Note: the PDK is modified. The flow below ran on IHP SG13G2 with a modified .lib file, in which the cells' delays, pin capacitances and power were randomly rescaled. The results are therefore not those of the original IHP SG13G2. The other PDK files (.lef, .gds, wire RC) are unchanged.

### src/rtl/shared_cnt_sched.sv
// shared_cnt_sched: round-robin owner of a single shared up-counter.
// Each requester gets the counter for one interval of its latched length,
// then receives a one-cycle done pulse. Outputs are all registered.
// Optional: define SHARED_CNT_SCHED_ABORT_EN to let the owner cancel a run
// by dropping req while RUN is active (no done pulse in that case).
module shared_cnt_sched #(
   parameter int NUM_REQ = 4,
   parameter int CNT_W   = 8
) (
   input  logic                     clk,
   input  logic                     rst_n,
   input  logic [NUM_REQ-1:0]       req,
   input  logic [NUM_REQ*CNT_W-1:0] len,
   output logic [NUM_REQ-1:0]       gnt,
   output logic [NUM_REQ-1:0]       done,
   output logic [CNT_W-1:0]         cnt,
   output logic                     busy
);

   localparam int IDX_W = $clog2(NUM_REQ);

   typedef enum logic [1:0] {IDLE, RUN, DONE} state_t;

   state_t             state, state_nxt;
   logic [IDX_W-1:0]   ptr, ptr_nxt;
   logic [IDX_W-1:0]   owner, owner_nxt, owner_inc;
   logic [CNT_W-1:0]   len_q, len_nxt, cnt_nxt;
   logic [NUM_REQ-1:0] gnt_nxt, done_nxt;
   logic               busy_nxt;
   logic               found;
   logic [IDX_W-1:0]   pick, cand;

   // The pointer moves past the finishing owner so it gets lowest priority next.
   assign owner_inc = (owner == IDX_W'(NUM_REQ - 1)) ? '0 : owner + IDX_W'(1);

   // Round-robin search: first pending request at or above the pointer, wrapping.
   always_comb begin
      found = 1'b0;
      pick  = ptr;
      cand  = ptr;
      for (int off = 0; off < NUM_REQ; off++) begin
         cand = IDX_W'((int'(ptr) + off) % NUM_REQ);
         if (!found && req[cand]) begin
            found = 1'b1;
            pick  = cand;
         end
      end
   end

   // Next-state and next-output logic; outputs are staged here and registered below.
   always_comb begin
      state_nxt = state;
      ptr_nxt   = ptr;
      owner_nxt = owner;
      len_nxt   = len_q;
      cnt_nxt   = cnt;
      gnt_nxt   = gnt;
      done_nxt  = '0;
      case (state)
         IDLE: begin
            if (found) begin
               state_nxt = RUN;
               owner_nxt = pick;
               len_nxt   = len[int'(pick)*CNT_W +: CNT_W];
               gnt_nxt   = NUM_REQ'(1) << pick;
               cnt_nxt   = '0;
            end
         end
         RUN: begin
`ifdef SHARED_CNT_SCHED_ABORT_EN
            if (!req[owner]) begin
               state_nxt = IDLE;
               gnt_nxt   = '0;
               cnt_nxt   = '0;
               ptr_nxt   = owner_inc;
            end else
`endif
            if (cnt == len_q) begin
               // Compare before incrementing, so cnt tops out at len and never wraps.
               state_nxt = DONE;
               gnt_nxt   = '0;
               cnt_nxt   = '0;
               done_nxt  = NUM_REQ'(1) << owner;
               ptr_nxt   = owner_inc;
            end else begin
               cnt_nxt = cnt + CNT_W'(1);
            end
         end
         DONE: begin
            state_nxt = IDLE;
         end
         default: begin
            state_nxt = IDLE;
            gnt_nxt   = '0;
            cnt_nxt   = '0;
         end
      endcase
      busy_nxt = (state_nxt != IDLE);
   end

   // State and output registers; async reset clears everything with no done pulse.
   always_ff @(posedge clk or negedge rst_n) begin
      if (!rst_n) begin
         state <= IDLE;
         ptr   <= '0;
         owner <= '0;
         len_q <= '0;
         cnt   <= '0;
         gnt   <= '0;
         done  <= '0;
         busy  <= 1'b0;
      end else begin
         state <= state_nxt;
         ptr   <= ptr_nxt;
         owner <= owner_nxt;
         len_q <= len_nxt;
         cnt   <= cnt_nxt;
         gnt   <= gnt_nxt;
         done  <= done_nxt;
         busy  <= busy_nxt;
      end
   end

endmodule

### config.mk
export PLATFORM = ihp-sg13g2
export DESIGN_NAME = shared_cnt_sched
export DESIGN_NICKNAME = d
export VERILOG_FILES = /design/src/rtl/shared_cnt_sched.sv
export SDC_FILE = /design/constraint.sdc
export NUM_CORES = 1
export LEC_CHECK = 0
export BUFFER_PORTS_ARGS = -buffer_cell sg13g2_buf_4
export CORE_MARGIN = 17
export CORE_UTILIZATION = 41
export DETAILED_ROUTE_END_ITERATION = 10
export GPL_TIMING_DRIVEN = 0
export LIB_FILES = /design/modified/sg13g2_stdcell_typ_1p20V_25C.lib
export PLACE_DENSITY = 0.8
export SLEW_MARGIN = 0
export SYNTH_ARGS = -nofsm -noshare
export SYNTH_HDL_FRONTEND = slang
export SYNTH_SLANG_ARGS = --single-unit
### constraint.sdc
create_clock -name clk -period 1.8 [get_ports clk]
set_input_delay 0.54 -clock clk [delete_from_list [all_inputs] [get_ports clk]]
set_output_delay 0.54 -clock clk [all_outputs]
set_load 0.01 [all_outputs]
### ihp-sg13g2_excerpts/config.mk
# Some lines of ihp-sg13g2/config.mk
# The design's config.mk overrides what is set with ?=.
export DONT_USE_CELLS += \
sg13g2_lgcp_1 \
sg13g2_sighold \
sg13g2_slgcp_1 \
sg13g2_dfrbp_2
export IO_PLACER_V ?= Metal2
export IO_PLACER_H ?= Metal3
export CORE_MARGIN ?= 17.5
export PLACE_DENSITY ?= 0.65
export MIN_ROUTING_LAYER    ?= Metal2
export MAX_ROUTING_LAYER    ?= Metal5
### ihp-sg13g2_excerpts/tech.lef
# Some lines of ihp-sg13g2/lef/sg13g2_tech.lef
LAYER Metal1
  TYPE ROUTING ;
  DIRECTION HORIZONTAL ;
  PITCH 0.42 ;
  WIDTH 0.16 ;
END Metal1
LAYER Metal2
  TYPE ROUTING ;
  DIRECTION VERTICAL ;
  PITCH 0.48 ;
  WIDTH 0.20 ;
END Metal2
LAYER Metal3
  TYPE ROUTING ;
  DIRECTION HORIZONTAL ;
  PITCH 0.42 ;
  WIDTH 0.20 ;
END Metal3
LAYER Metal4
  TYPE ROUTING ;
  DIRECTION VERTICAL ;
  PITCH 0.48 ;
  WIDTH 0.20 ;
END Metal4
LAYER Metal5
  TYPE ROUTING ;
  DIRECTION HORIZONTAL ;
  PITCH 0.42 ;
  WIDTH 0.20 ;
END Metal5
# Some lines of ihp-sg13g2/lef/sg13g2_stdcell.lef
SITE CoreSite
  CLASS CORE ;
  SIZE 0.48 BY 3.78 ;
END CoreSite
### ihp-sg13g2_excerpts/setRC.tcl
# Some lines of ihp-sg13g2/setRC.tcl
# Resistance in kohm and capacitance in pF, per um of wire. Final timing uses extracted values instead.
set_layer_rc -layer Metal2 -resistance 2.53519E-03 -capacitance 1.69121E-04
set_layer_rc -layer Metal3 -resistance 1.54329E-03 -capacitance 1.82832E-04
set_layer_rc -layer Metal4 -resistance 6.31424E-04 -capacitance 1.66454E-04
set_layer_rc -layer Metal5 -resistance 6.84051E-04 -capacitance 8.57431E-05
set_wire_rc -signal -resistance 2.07259E-03 -capacitance 1.73072E-04
set_wire_rc -clock -resistance 2.48603E-03 -capacitance 1.44812E-04
### ihp-sg13g2_excerpts/modified/cells.lib
/* modified .lib (not the original values) */
/* An excerpt, not the whole library; the values are the modified ones that the flow read. Cells:
   for some kinds of gate, the type with the most total area after synthesis. It also covers part of
   the worst setup path after synthesis. Delay tables are given for some arcs of that path, cut to
   the rows and columns near its slews and loads. Of an arc's conditions, only those that set its
   delay on the path are kept. The other tables are samples, cut to their first index points.
   Everything else is left out. */
/* /design/modified/sg13g2_stdcell_typ_1p20V_25C.lib (modified) */
library (sg13g2_stdcell_typ_1p20V_25C) {
  delay_model : table_lookup;
  capacitive_load_unit (1,pf);
  leakage_power_unit : "1pW";
  time_unit : "1ns";
  voltage_unit : "1V";
  input_threshold_pct_fall : 50;
  input_threshold_pct_rise : 50;
  nom_voltage : 1.2;
  output_threshold_pct_fall : 50;
  output_threshold_pct_rise : 50;
  slew_lower_threshold_pct_fall : 20;
  slew_lower_threshold_pct_rise : 20;
  slew_upper_threshold_pct_fall : 80;
  slew_upper_threshold_pct_rise : 80;
  power_lut_template (POWER_7x7ds1) {
    variable_1 : input_transition_time;
    variable_2 : total_output_net_capacitance;
  }
  lu_table_template (TIMING_DELAY_7x7ds1) {
    variable_1 : input_net_transition;
    variable_2 : total_output_net_capacitance;
  }
  power_lut_template (passive_POWER_7x1ds1) {
    variable_1 : input_transition_time;
  }
  cell (sg13g2_a21oi_1) {
    area : 9.072;
    cell_leakage_power : 54.949;
    pin (Y) {
      direction : "output";
      function : "!((A1*A2)+B1)";
      max_capacitance : 0.3;
    }
    pin (A1) {
      direction : "input";
      capacitance : 0.00379754;
    }
    pin (A2) {
      direction : "input";
      capacitance : 0.00384236;
    }
    pin (B1) {
      direction : "input";
      capacitance : 0.00362665;
    }
  }
  cell (sg13g2_a22oi_1) {
    area : 10.8486;
    pin (Y) {
      direction : "output";
      function : "!((A1*A2)+(B1*B2))";
      max_capacitance : 0.3;
      timing () {
        related_pin : "A2";
        timing_sense : negative_unate;
        timing_type : combinational;
        when : "(A1 * B1)";
        cell_rise (TIMING_DELAY_7x7ds1) {
          index_1 ("0.0186, 0.0966, 0.174");
          index_2 ("0.001, 0.0234, 0.039");
          values ( \
            "0.0527966, 0.165266, 0.242212", \
            "0.078636, 0.194318, 0.271739", \
            "0.0948116, 0.218705, 0.296701" \
          );
        }
      }
    }
    pin (A1) {
      direction : "input";
      capacitance : 0.00391055;
    }
    pin (A2) {
      direction : "input";
      capacitance : 0.00390057;
    }
    pin (B1) {
      direction : "input";
      capacitance : 0.00382772;
    }
    pin (B2) {
      direction : "input";
      capacitance : 0.00379939;
    }
  }
  cell (sg13g2_and2_1) {
    area : 9.072;
    cell_leakage_power : 71.5572;
    pin (X) {
      direction : "output";
      function : "(A*B)";
      max_capacitance : 0.3;
      timing () {
        related_pin : "A";
        timing_sense : positive_unate;
        timing_type : combinational;
        cell_rise (TIMING_DELAY_7x7ds1) {
          index_1 ("0.0186, 0.0966, 0.174");
          index_2 ("0.001, 0.0234");
          values ( \
            "0.101435, 0.206675", \
            "0.150685, 0.257415", \
            "0.183005, 0.290998" \
          );
        }
      }
    }
    pin (A) {
      direction : "input";
      capacitance : 0.00266969;
    }
    pin (B) {
      direction : "input";
      capacitance : 0.00266293;
    }
  }
  cell (sg13g2_buf_4) {
    area : 14.5152;
    pin (X) {
      direction : "output";
      function : "A";
      max_capacitance : 1.2;
      timing () {
        related_pin : "A";
        timing_sense : positive_unate;
        timing_type : combinational;
        cell_rise (TIMING_DELAY_7x7ds1) {
          index_1 ("0.0966, 0.174");
          index_2 ("0.001, 0.0936, 0.156");
          values ( \
            "0.132823, 0.223438, 0.275113", \
            "0.167641, 0.261174, 0.31265" \
          );
        }
      }
    }
    pin (A) {
      direction : "input";
      capacitance : 0.0044796;
    }
  }
  cell (sg13g2_buf_8) {
    area : 23.5872;
    cell_leakage_power : 380.98;
    pin (X) {
      direction : "output";
      function : "A";
      max_capacitance : 2.4;
    }
    pin (A) {
      direction : "input";
      capacitance : 0.0103646;
    }
  }
  cell (sg13g2_dfrbpq_1) {
    area : 48.9888;
    cell_leakage_power : 490.095;
    pin (Q) {
      direction : "output";
      function : "IQ";
      max_capacitance : 0.3;
      timing () {
        related_pin : "CLK";
        timing_sense : non_unate;
        timing_type : rising_edge;
        cell_rise (TIMING_DELAY_7x7ds1) {
          index_1 ("0.0186, 0.0966, 0.174");
          index_2 ("0.001, 0.0234");
          values ( \
            "0.17038, 0.241496", \
            "0.211332, 0.283075", \
            "0.239312, 0.310923" \
          );
        }
      }
    }
    pin (CLK) {
      direction : "input";
      capacitance : 0.00337901;
      internal_power () {
        rise_power (passive_POWER_7x1ds1) {
          index_1 ("0.0186, 0.0966, 0.174");
          values ( \
            "0.0145818, 0.0140719, 0.0141067" \
          );
        }
      }
    }
    pin (D) {
      direction : "input";
      capacitance : 0.00173194;
    }
    pin (RESET_B) {
      direction : "input";
      capacitance : 0.00620573;
    }
    ff (IQ,IQN) {
      clear : "RESET_B'";
      clocked_on : "CLK";
      next_state : "D";
    }
  }
  cell (sg13g2_inv_1) {
    area : 5.4432;
    cell_leakage_power : 35.2818;
    pin (Y) {
      direction : "output";
      function : "!(A)";
      max_capacitance : 0.3;
      timing () {
        related_pin : "A";
        timing_sense : negative_unate;
        timing_type : combinational;
        cell_rise (TIMING_DELAY_7x7ds1) {
          index_1 ("0.0186, 0.0966, 0.174");
          index_2 ("0.001, 0.0234, 0.039");
          values ( \
            "0.0195365, 0.0806521, 0.12173", \
            "0.0378417, 0.12101, 0.163725", \
            "0.0469863, 0.152978, 0.200675" \
          );
        }
      }
    }
    pin (A) {
      direction : "input";
      capacitance : 0.00324022;
    }
  }
  cell (sg13g2_mux2_1) {
    area : 18.144;
    cell_leakage_power : 125.633;
    pin (X) {
      direction : "output";
      function : "(!S*A0)+(S*A1)";
      max_capacitance : 0.3;
      timing () {
        related_pin : "A1";
        timing_sense : positive_unate;
        timing_type : combinational;
        cell_fall (TIMING_DELAY_7x7ds1) {
          index_1 ("0.0186, 0.0966, 0.174");
          index_2 ("0.001, 0.0234");
          values ( \
            "0.1484, 0.262805", \
            "0.196873, 0.312789", \
            "0.233629, 0.352797" \
          );
        }
      }
    }
    pin (A0) {
      direction : "input";
      capacitance : 0.0035591;
    }
    pin (A1) {
      direction : "input";
      capacitance : 0.0036923;
    }
    pin (S) {
      direction : "input";
      capacitance : 0.0064644;
    }
  }
  cell (sg13g2_mux4_1) {
    area : 38.1024;
    pin (X) {
      direction : "output";
      function : "(A0*(!S0*!S1))+(A1*(S0*!S1))+(A2*(!S0*S1))+(A3*(S0*S1))";
      max_capacitance : 0.3;
      timing () {
        related_pin : "S0";
        timing_sense : negative_unate;
        timing_type : combinational;
        when : "(A2 * !A3 * S1)";
        cell_fall (TIMING_DELAY_7x7ds1) {
          index_1 ("0.0186, 0.0966, 0.174");
          index_2 ("0.001, 0.0234, 0.039");
          values ( \
            "0.298098, 0.421942, 0.483488", \
            "0.358675, 0.482303, 0.544014", \
            "0.397318, 0.520812, 0.581853" \
          );
        }
      }
    }
    pin (A0) {
      direction : "input";
      capacitance : 0.00356147;
    }
    pin (A1) {
      direction : "input";
      capacitance : 0.00353247;
    }
    pin (A2) {
      direction : "input";
      capacitance : 0.00355974;
    }
    pin (A3) {
      direction : "input";
      capacitance : 0.0036388;
    }
    pin (S0) {
      direction : "input";
      capacitance : 0.0105584;
    }
    pin (S1) {
      direction : "input";
      capacitance : 0.0064231;
    }
  }
  cell (sg13g2_nand2_1) {
    area : 7.2576;
    cell_leakage_power : 38.1854;
    pin (Y) {
      direction : "output";
      function : "!(A*B)";
      max_capacitance : 0.3;
    }
    pin (A) {
      direction : "input";
      capacitance : 0.00282821;
    }
    pin (B) {
      direction : "input";
      capacitance : 0.00291856;
    }
  }
  cell (sg13g2_nand2b_1) {
    area : 9.072;
    pin (Y) {
      direction : "output";
      function : "!(!A_N*B)";
      max_capacitance : 0.3;
      timing () {
        related_pin : "B";
        timing_sense : negative_unate;
        timing_type : combinational;
        cell_fall (TIMING_DELAY_7x7ds1) {
          index_1 ("0.0186, 0.0966");
          index_2 ("0.001, 0.0234, 0.039");
          values ( \
            "0.0378554, 0.132506, 0.196462", \
            "0.0611691, 0.167966, 0.232847" \
          );
        }
      }
    }
    pin (A_N) {
      direction : "input";
      capacitance : 0.00219734;
    }
    pin (B) {
      direction : "input";
      capacitance : 0.00296486;
    }
  }
  cell (sg13g2_nor2_1) {
    area : 7.2576;
    cell_leakage_power : 42.291;
    pin (Y) {
      direction : "output";
      function : "!(A+B)";
      max_capacitance : 0.3;
      internal_power () {
        related_pin : "B";
        rise_power (POWER_7x7ds1) {
          index_1 ("0.0186, 0.0966");
          index_2 ("0.001, 0.0234");
          values ( \
            "0.00229732, 0.00272701", \
            "0.00221153, 0.00246651" \
          );
        }
      }
    }
    pin (A) {
      direction : "input";
      capacitance : 0.00325353;
    }
    pin (B) {
      direction : "input";
      capacitance : 0.00312339;
    }
  }
  cell (sg13g2_nor2b_1) {
    area : 9.072;
    pin (Y) {
      direction : "output";
      function : "!(A+!B_N)";
      max_capacitance : 0.3;
      timing () {
        related_pin : "B_N";
        timing_sense : positive_unate;
        timing_type : combinational;
        cell_fall (TIMING_DELAY_7x7ds1) {
          index_1 ("0.0186, 0.0966");
          index_2 ("0.001, 0.0234, 0.039");
          values ( \
            "0.067768, 0.129857, 0.170102", \
            "0.106172, 0.169619, 0.209954" \
          );
        }
      }
    }
    pin (A) {
      direction : "input";
      capacitance : 0.00312812;
    }
    pin (B_N) {
      direction : "input";
      capacitance : 0.00242455;
    }
  }
  cell (sg13g2_o21ai_1) {
    area : 9.072;
    cell_leakage_power : 119.042;
    pin (Y) {
      direction : "output";
      function : "!((A1+A2)*B1)";
      max_capacitance : 0.3;
      timing () {
        related_pin : "A1";
        timing_sense : negative_unate;
        timing_type : combinational;
        cell_rise (TIMING_DELAY_7x7ds1) {
          index_1 ("0.0186, 0.0966, 0.174");
          index_2 ("0.001, 0.0234");
          values ( \
            "0.0748625, 0.250462", \
            "0.10679, 0.286756", \
            "0.12755, 0.317817" \
          );
        }
      }
      internal_power () {
        related_pin : "B1";
        rise_power (POWER_7x7ds1) {
          index_1 ("0.0186, 0.0966");
          index_2 ("0.001, 0.0234, 0.039");
          values ( \
            "0.00176066, 0.00229458, 0.00228666", \
            "0.00160122, 0.0020492, 0.00208971" \
          );
        }
      }
    }
    pin (A1) {
      direction : "input";
      capacitance : 0.00323669;
    }
    pin (A2) {
      direction : "input";
      capacitance : 0.00320698;
    }
    pin (B1) {
      direction : "input";
      capacitance : 0.00308124;
    }
  }
  cell (sg13g2_or2_1) {
    area : 9.072;
    cell_leakage_power : 66.6391;
    pin (X) {
      direction : "output";
      function : "(A+B)";
      max_capacitance : 0.3;
      timing () {
        related_pin : "A";
        timing_sense : positive_unate;
        timing_type : combinational;
        cell_rise (TIMING_DELAY_7x7ds1) {
          index_1 ("0.0186, 0.0966, 0.174");
          index_2 ("0.001, 0.0234");
          values ( \
            "0.0851137, 0.184735", \
            "0.141231, 0.241642", \
            "0.17742, 0.279145" \
          );
        }
      }
    }
    pin (A) {
      direction : "input";
      capacitance : 0.00244406;
    }
    pin (B) {
      direction : "input";
      capacitance : 0.00227415;
    }
  }
  cell (sg13g2_xnor2_1) {
    area : 14.5152;
    cell_leakage_power : 146.075;
    pin (Y) {
      direction : "output";
      function : "!(A^B)";
      max_capacitance : 0.3;
      timing () {
        related_pin : "A";
        timing_sense : non_unate;
        timing_type : combinational;
        cell_rise (TIMING_DELAY_7x7ds1) {
          index_1 ("0.0186, 0.0966, 0.174");
          index_2 ("0.001, 0.0234");
          values ( \
            "0.0734347, 0.25166", \
            "0.110616, 0.295087", \
            "0.133714, 0.332595" \
          );
        }
      }
    }
    pin (A) {
      direction : "input";
      capacitance : 0.00556557;
    }
    pin (B) {
      direction : "input";
      capacitance : 0.00503743;
    }
  }
}
The following results are with the modified .lib, not the original.
Word-level counts from Yosys, hierarchy flattened
Cells that the tools add are included.
{ "classes": {"eq_ne": 6, "magnitude_cmp": 4, "addsub": 5, "reduce_logical": 12, "n_mux": 27, "n_bitwise": 1, "shifts": 3} }
{ "op_table": {"columns": ["cell", "n"], "rows": [
  ["indexed part select 32 x 6 -> 8 bit", 1],
  ["one-hot mux 8 bit (3 select lines)", 1],
  ["2-to-1 mux 4 bit", 4],
  ["2-to-1 mux 8 bit", 2],
  ["less-than comparator 2 x 3 -> 1 bit, second input constant", 4],
  ["2-to-1 mux 2 bit", 6],
  ["one-hot mux 4 bit (3 select lines)", 1],
  ["adder 8 x 1 -> 8 bit, second input constant", 1],
  ["binary-select mux 1 bit (select 2 bit)", 4],
  ["== test 8 bit", 1],
  ["2-to-1 mux 1 bit", 8],
  ["<< shifter 1 x 2 -> 4 bit, first input constant", 2],
  ["AND reduction 2 bit", 3],
  ["adder 2 x 1 -> 2 bit, second input constant", 2],
  ["adder 2 bit, second input constant", 2],
  ["== test 2 bit, second input constant", 2],
  ["!= test 2 bit, second input constant", 2],
  ["one-hot mux 2 bit (2 select lines)", 1],
  ["logical AND 1 bit", 3],
  ["zero test 1 bit", 3],
  ["AND reduction 3 bit", 1],
  ["== test 2 x 1 -> 1 bit, second input constant", 1],
  ["zero test 2 bit", 1],
  ["nonzero test 2 bit", 1],
  ["inverter 1 bit", 1]
]} }
{ "word_totals": {"register_bits": 31, "out_inout_bits": 17, "inputBits": 38} }

Depth between registers and ports, before layout
{ "logic_depth": {"ltp_word": 15, "ltp_mapped": 7, "mapped_depth_nobuf": 6} }

Least setup slack after synthesis
Ideal clock, no wire load.
{ "synth_path": {"path_type": "input to register", "startpoint": "input req[2]", "endpoint": "register len_q[5]", "path_stages": 6, "setup_time_ns": 0.140, "n_path_buf": 1, "t_arrival_ns": 1.588, "setup_slack_ns": 0.072, "cell_sequence": "nand2b_1 nor2b_1 a22oi_1 buf_4 mux4_1 mux2_1"} }
{ "synth_between": {"elab_chain_cells": 13} }
{ "synth_rtl": {"columns": ["item", "line", "text"], "rows": [
  ["from (decl)", "12", "input logic [NUM_REQ-1:0] req,"],
  ["binary-select mux 1 bit (select 2 bit)", "43", "if (!found && req[cand]) begin"],
  ["2-to-1 mux 1 bit (not written as such)", "43", null],
  ["2-to-1 mux 1 bit", "43", null],
  ["zero test 1 bit", "43", null],
  ["logical AND 1 bit", "43", null],
  ["2-to-1 mux 1 bit", "43", null],
  ["zero test 1 bit", "43", null],
  ["logical AND 1 bit", "43", null],
  ["2-to-1 mux 1 bit", "43", null],
  ["zero test 1 bit", "43", null],
  ["logical AND 1 bit", "43", null],
  ["2-to-1 mux 2 bit / 2-to-1 mux 1 bit (equally long branches)", "43", null],
  ["indexed part select 32 x 6 -> 8 bit / AND reduction 2 bit (equally long branches)", null, null],
  ["to (signal assigned)", "116", "len_q <= len_nxt;"],
  ["to (decl)", "27", "logic [CNT_W-1:0] len_q, len_nxt, cnt_nxt;"]
]} }
Parallel ways exist; a longest one is shown, timed or not. The select of a mux whose other input is x is not followed.
A chain may end at the register's enable or synchronous reset.

Worst setup path in the final report
Ends and elaborated chain as after synthesis.

The excerpt's cells in the synthesized netlist
{ "synth_cells_by_type": {"columns": ["lib_cell", "n", "total_area_um2"], "rows": [
  ["dfrbpq_1", 31, 1518.7],
  ["o21ai_1", 24, 217.7],
  ["nor2_1", 22, 159.7],
  ["mux2_1", 8, 145.2],
  ["nand2_1", 18, 130.6],
  ["xnor2_1", 8, 116.1],
  ["mux4_1", 2, 76.2],
  ["nand2b_1", 6, 54.4],
  ["a21oi_1", 5, 45.4],
  ["and2_1", 4, 36.3],
  ["inv_1", 6, 32.7],
  ["or2_1", 3, 27.2],
  ["buf_8", 1, 23.6],
  ["a22oi_1", 2, 21.7],
  ["buf_4", 1, 14.5],
  ["nor2b_1", 1, 9.1],
  ["types not in the excerpt (14)", 37, 411.9],
  ["total", 179, 3040.9]
]} }

Worst setup path after synthesis, arc by arc
Ideal clock, no wire load.
{ "synth_path_start": {"path_type": "input to register", "port_arrival_ns": 0.5400} }
{ "synth_path_arcs": {"columns": ["lib_cell", "arc", "edge_in_out", "in_slew_ns", "fanout", "load_pF", "cell_delay_ns", "t_out_ns"], "rows": [
  ["nand2b_1", "B->Y", "rise->fall", 0.0000, 2, 0.0054, 0.0503, 0.5903],
  ["nor2b_1", "B_N->Y", "fall->fall", 0.0471, 1, 0.0038, 0.0897, 0.6800],
  ["a22oi_1", "A2->Y", "fall->rise", 0.0310, 2, 0.0172, 0.1389, 0.8189],
  ["buf_4", "A->X", "rise->rise", 0.1574, 10, 0.0600, 0.2194, 1.0383],
  ["mux4_1", "S0->X", "rise->fall", 0.0930, 1, 0.0036, 0.3704, 1.4087],
  ["mux2_1", "A1->X", "fall->fall", 0.0621, 1, 0.0017, 0.1793, 1.5880]
]} }
{ "synth_capture": {"t_arrival_ns": 1.5880, "required_time_ns": 1.6599, "setup_slack_ns": 0.0719} }

The following results are with the modified .lib, not the original.
==> summary.txt <==
CP Class - primary input to register
hold depth - 2
Clock Path Buffers - 2
post-synthesis simple-gate area fraction - 0.240
Post-DRT Antenna Nets - 0
register area share after synthesis - 0.499
Leak - 145 nW
number of port buffers - 54
number of global-route vias before repair - 1572
Area Growth Syn to Fin - 34.3%
commonest non-fill, non-tap cell in the layout - buf_4
DR DRC count - 0
die area - 14400 µm²
final setup margin - 0.0697 ns
latest clock arrival within the worst-skew pair - 0.28 ns
DR vias/cell - 5.91
DR iter-0 viols - 64
vias - 1514
Non-Filler Instances - 256
GP Congestion - 0.512
Hold Violations, Final - 0
critical path startpoint category - primary input
setup slack, reg-to-reg - 0.15 ns
R2R Path Start - cnt[5]
FP Rows - 22
share of cells above drive strength 1 - 0.289
CP Data Arrival Time - 1.88 ns
final worst-path cycle share - 0.961
CP max stage cell - mux4_1
CTS Root Cell - buf_4
largest net degree at the start of global routing - 9
Yosys cell types - 30
Placed Cells - 242
most frequent cells in the layout - 65 x buf_4, 30 x dfrbpq_1, 24 x o21ai_1
Clock Skews - 0.00723 ns
Setup Viol. Count Final - 0
first-pass GRT wire length - 10.4 mm
Synth area leaders - dfrbpq_1 50%, o21ai_1 7.2%, nor2_1 5.3%
I/O pin cnt - 55
Finished Core Util - 0.575
Gate Count Post-Synth - 179
total inserted antenna cells - 0
cell mode on critical path - buf_4
top-area cell type share of the netlist area - 0.499
syn_area_per_cell - 17.0 µm²
worst path cell trace - buf_4 > nand2b_1 > nor2b_1 > a22oi_1 > buf_4 > buf_8 > mux4_1 > mux2_1
Critical Path Source - req[2]
CTS tree - done
nets - 295
CP max FO - 8
pwr/cell area - 697 nW/µm²
Mapped Area - 3040 µm²
R2R depth - 8
largest family of logic cells by synthesized area - simple AND/OR/NAND/NOR gates
hold crit path type - register to register
initial antenna violation count - 0
Final min period - 1.73 ns
DR WL/cell - 25.8 µm
grt total ovfl - 0
run status - finished, final reports clean
mux share of post-synthesis cell area - 0.0728
critical path data required time - 1.95 ns
Max-slew headroom - 0.853
core area - 7110 µm²
FF+latch count, synth - 31
reg2reg end - cnt[2]
FMAX - 0.578 GHz
Sink Count - 31
TNS Setup - 0 ns
Synth Net Count - 217
post-synthesis compound-gate area fraction - 0.112
Die Width - 120 µm
drt first pass iters - 4
Slew @ Worst Pin - 0.369 ns
max incr delay on CP - 0.37 ns
max_cap viols - 0
Well Taps - 0
Final Max Slew Viols - 0
total number of yosys warnings - 1
starting density of the core - 0.428
GRT Util Overall - 0.0672
H-tree Lvls - 3
peak supply drop - 11.2 mV
max-fanout violation count - 0
Worst Setup EP - len_q[5]
# hold bufs at CTS - 0
Routed WL - 6.62 mm
detailed placer's ending HPWL - 5.26 mm
pre-CTS setup slack - -0.550 ns
CTS clk-pin slew, worst paths - 0.05 ns
post-synthesis xor/xnor area fraction - 0.0477
total CTS buffers - 9
Setup crit end kind - register
cell taking the most area after synthesis - dfrbpq_1
Die Y-Extent - 120 µm
worst min path at each step:
| stage | start | endpoint | slack [ns] |
|---|---|---|---|
| after global routing | gnt[3] | gnt[3] | 0.35 |
| after floorplan | owner[1] | done[2] | 0.31 |
| final | gnt[3] | gnt[3] | 0.32 |
| after CTS | gnt[3] | gnt[3] | 0.33 |
| after detailed placement | gnt[3] | gnt[3] | 0.32 |
| after global placement | gnt[1] | gnt[1] | 0.31 |
what timing repair did:
| item | in CTS | in global routing |
|---|---|---|
| pin swaps | 2 | 4 |
| resized for setup | 4 | 4 |
| endpoints found under the hold margin | 0 | 0 |
| setup buffers | 1 | 3 |
| setup endpoints to repair | 14 | 14 |
flip-flops by register name, summed over array words and instances, names as in the netlist:
signal and cells:
cnt 8, len_q 8, done 4, gnt 4, owner 2, ptr 2, state 2, busy 1
through the flow:
step | hold slack, ns | power [W] | cell area, µm²
floorplan | 0.310 | 0.00218 | 3040
global placement | 0.306 | 0.00245 | 3820
detailed placement | 0.321 | 0.00248 | 3890
CTS | 0.328 | 0.00284 | 4050
global route | 0.346 | 0.00299 | 4080
finish | 0.323 | 0.00285 | 4080
cell usage after synthesis:
cell type,number
nor2_1,22
or2_1,3
nor4_2,1
nor2b_1,1
mux4_1,2
buf_4,1
nor3_2,1
xnor2_1,8
o21ai_1,24
mux2_1,8
nor2b_2,1
nand3b_1,2
buf_8,1
nand3_1,2
xor2_1,2
nand2_1,18
a21oi_2,1
nor3_1,13
nand4_1,2
inv_1,6
nand2b_1,6
buf_1,2
a21o_1,2
nor4_1,6
a22oi_1,2
a221oi_1,1
dfrbpq_1,31
and4_1,1
and2_1,4
a21oi_1,5
routing by layer:
metal	vias up	routed length, µm	share of wire	global-route usage
Metal1	813	-	-	-
Metal2	679	3670	0.55	0.174
Metal5	-	0	0	0
Metal4	0	133	0.020	0.000990
Metal3	22	2820	0.43	0.102
final cells by class:
type,instances,area [µm²]
fill,390,3020
clock inverter,1,5.44
sequential,31,1520
buffer,4,52.6
timing repair buffer,67,905
inverter,6,32.7
clock buffer,9,131
multi-input combinational,138,1440
critical path: cells and delay by family:
kind	cells	cell delay, ns
AO/OA/AOI/OAI	1	0.16
buffers and inverters	3	0.43
multiplexers	2	0.57
AND/OR/NAND/NOR	2	0.17
power by group:
part | internal [W] | switching, W | total (W)
combinational | 0.000409 | 0.000311 | 0.000720
clock | 0.000176 | 0.000180 | 0.000357
sequential | 0.00163 | 0.000147 | 0.00177
total | 0.00221 | 0.000638 | 0.00285
cells by family after synthesis:
family / count (synthesis)
multiplexers: 10
AND/OR/NAND/NOR: 83
XOR/XNOR: 10
AO/OA/AOI/OAI: 35
buffers and inverters: 10
flip-flops: 31
No activity file was read; power rests on OpenSTA's default activity.
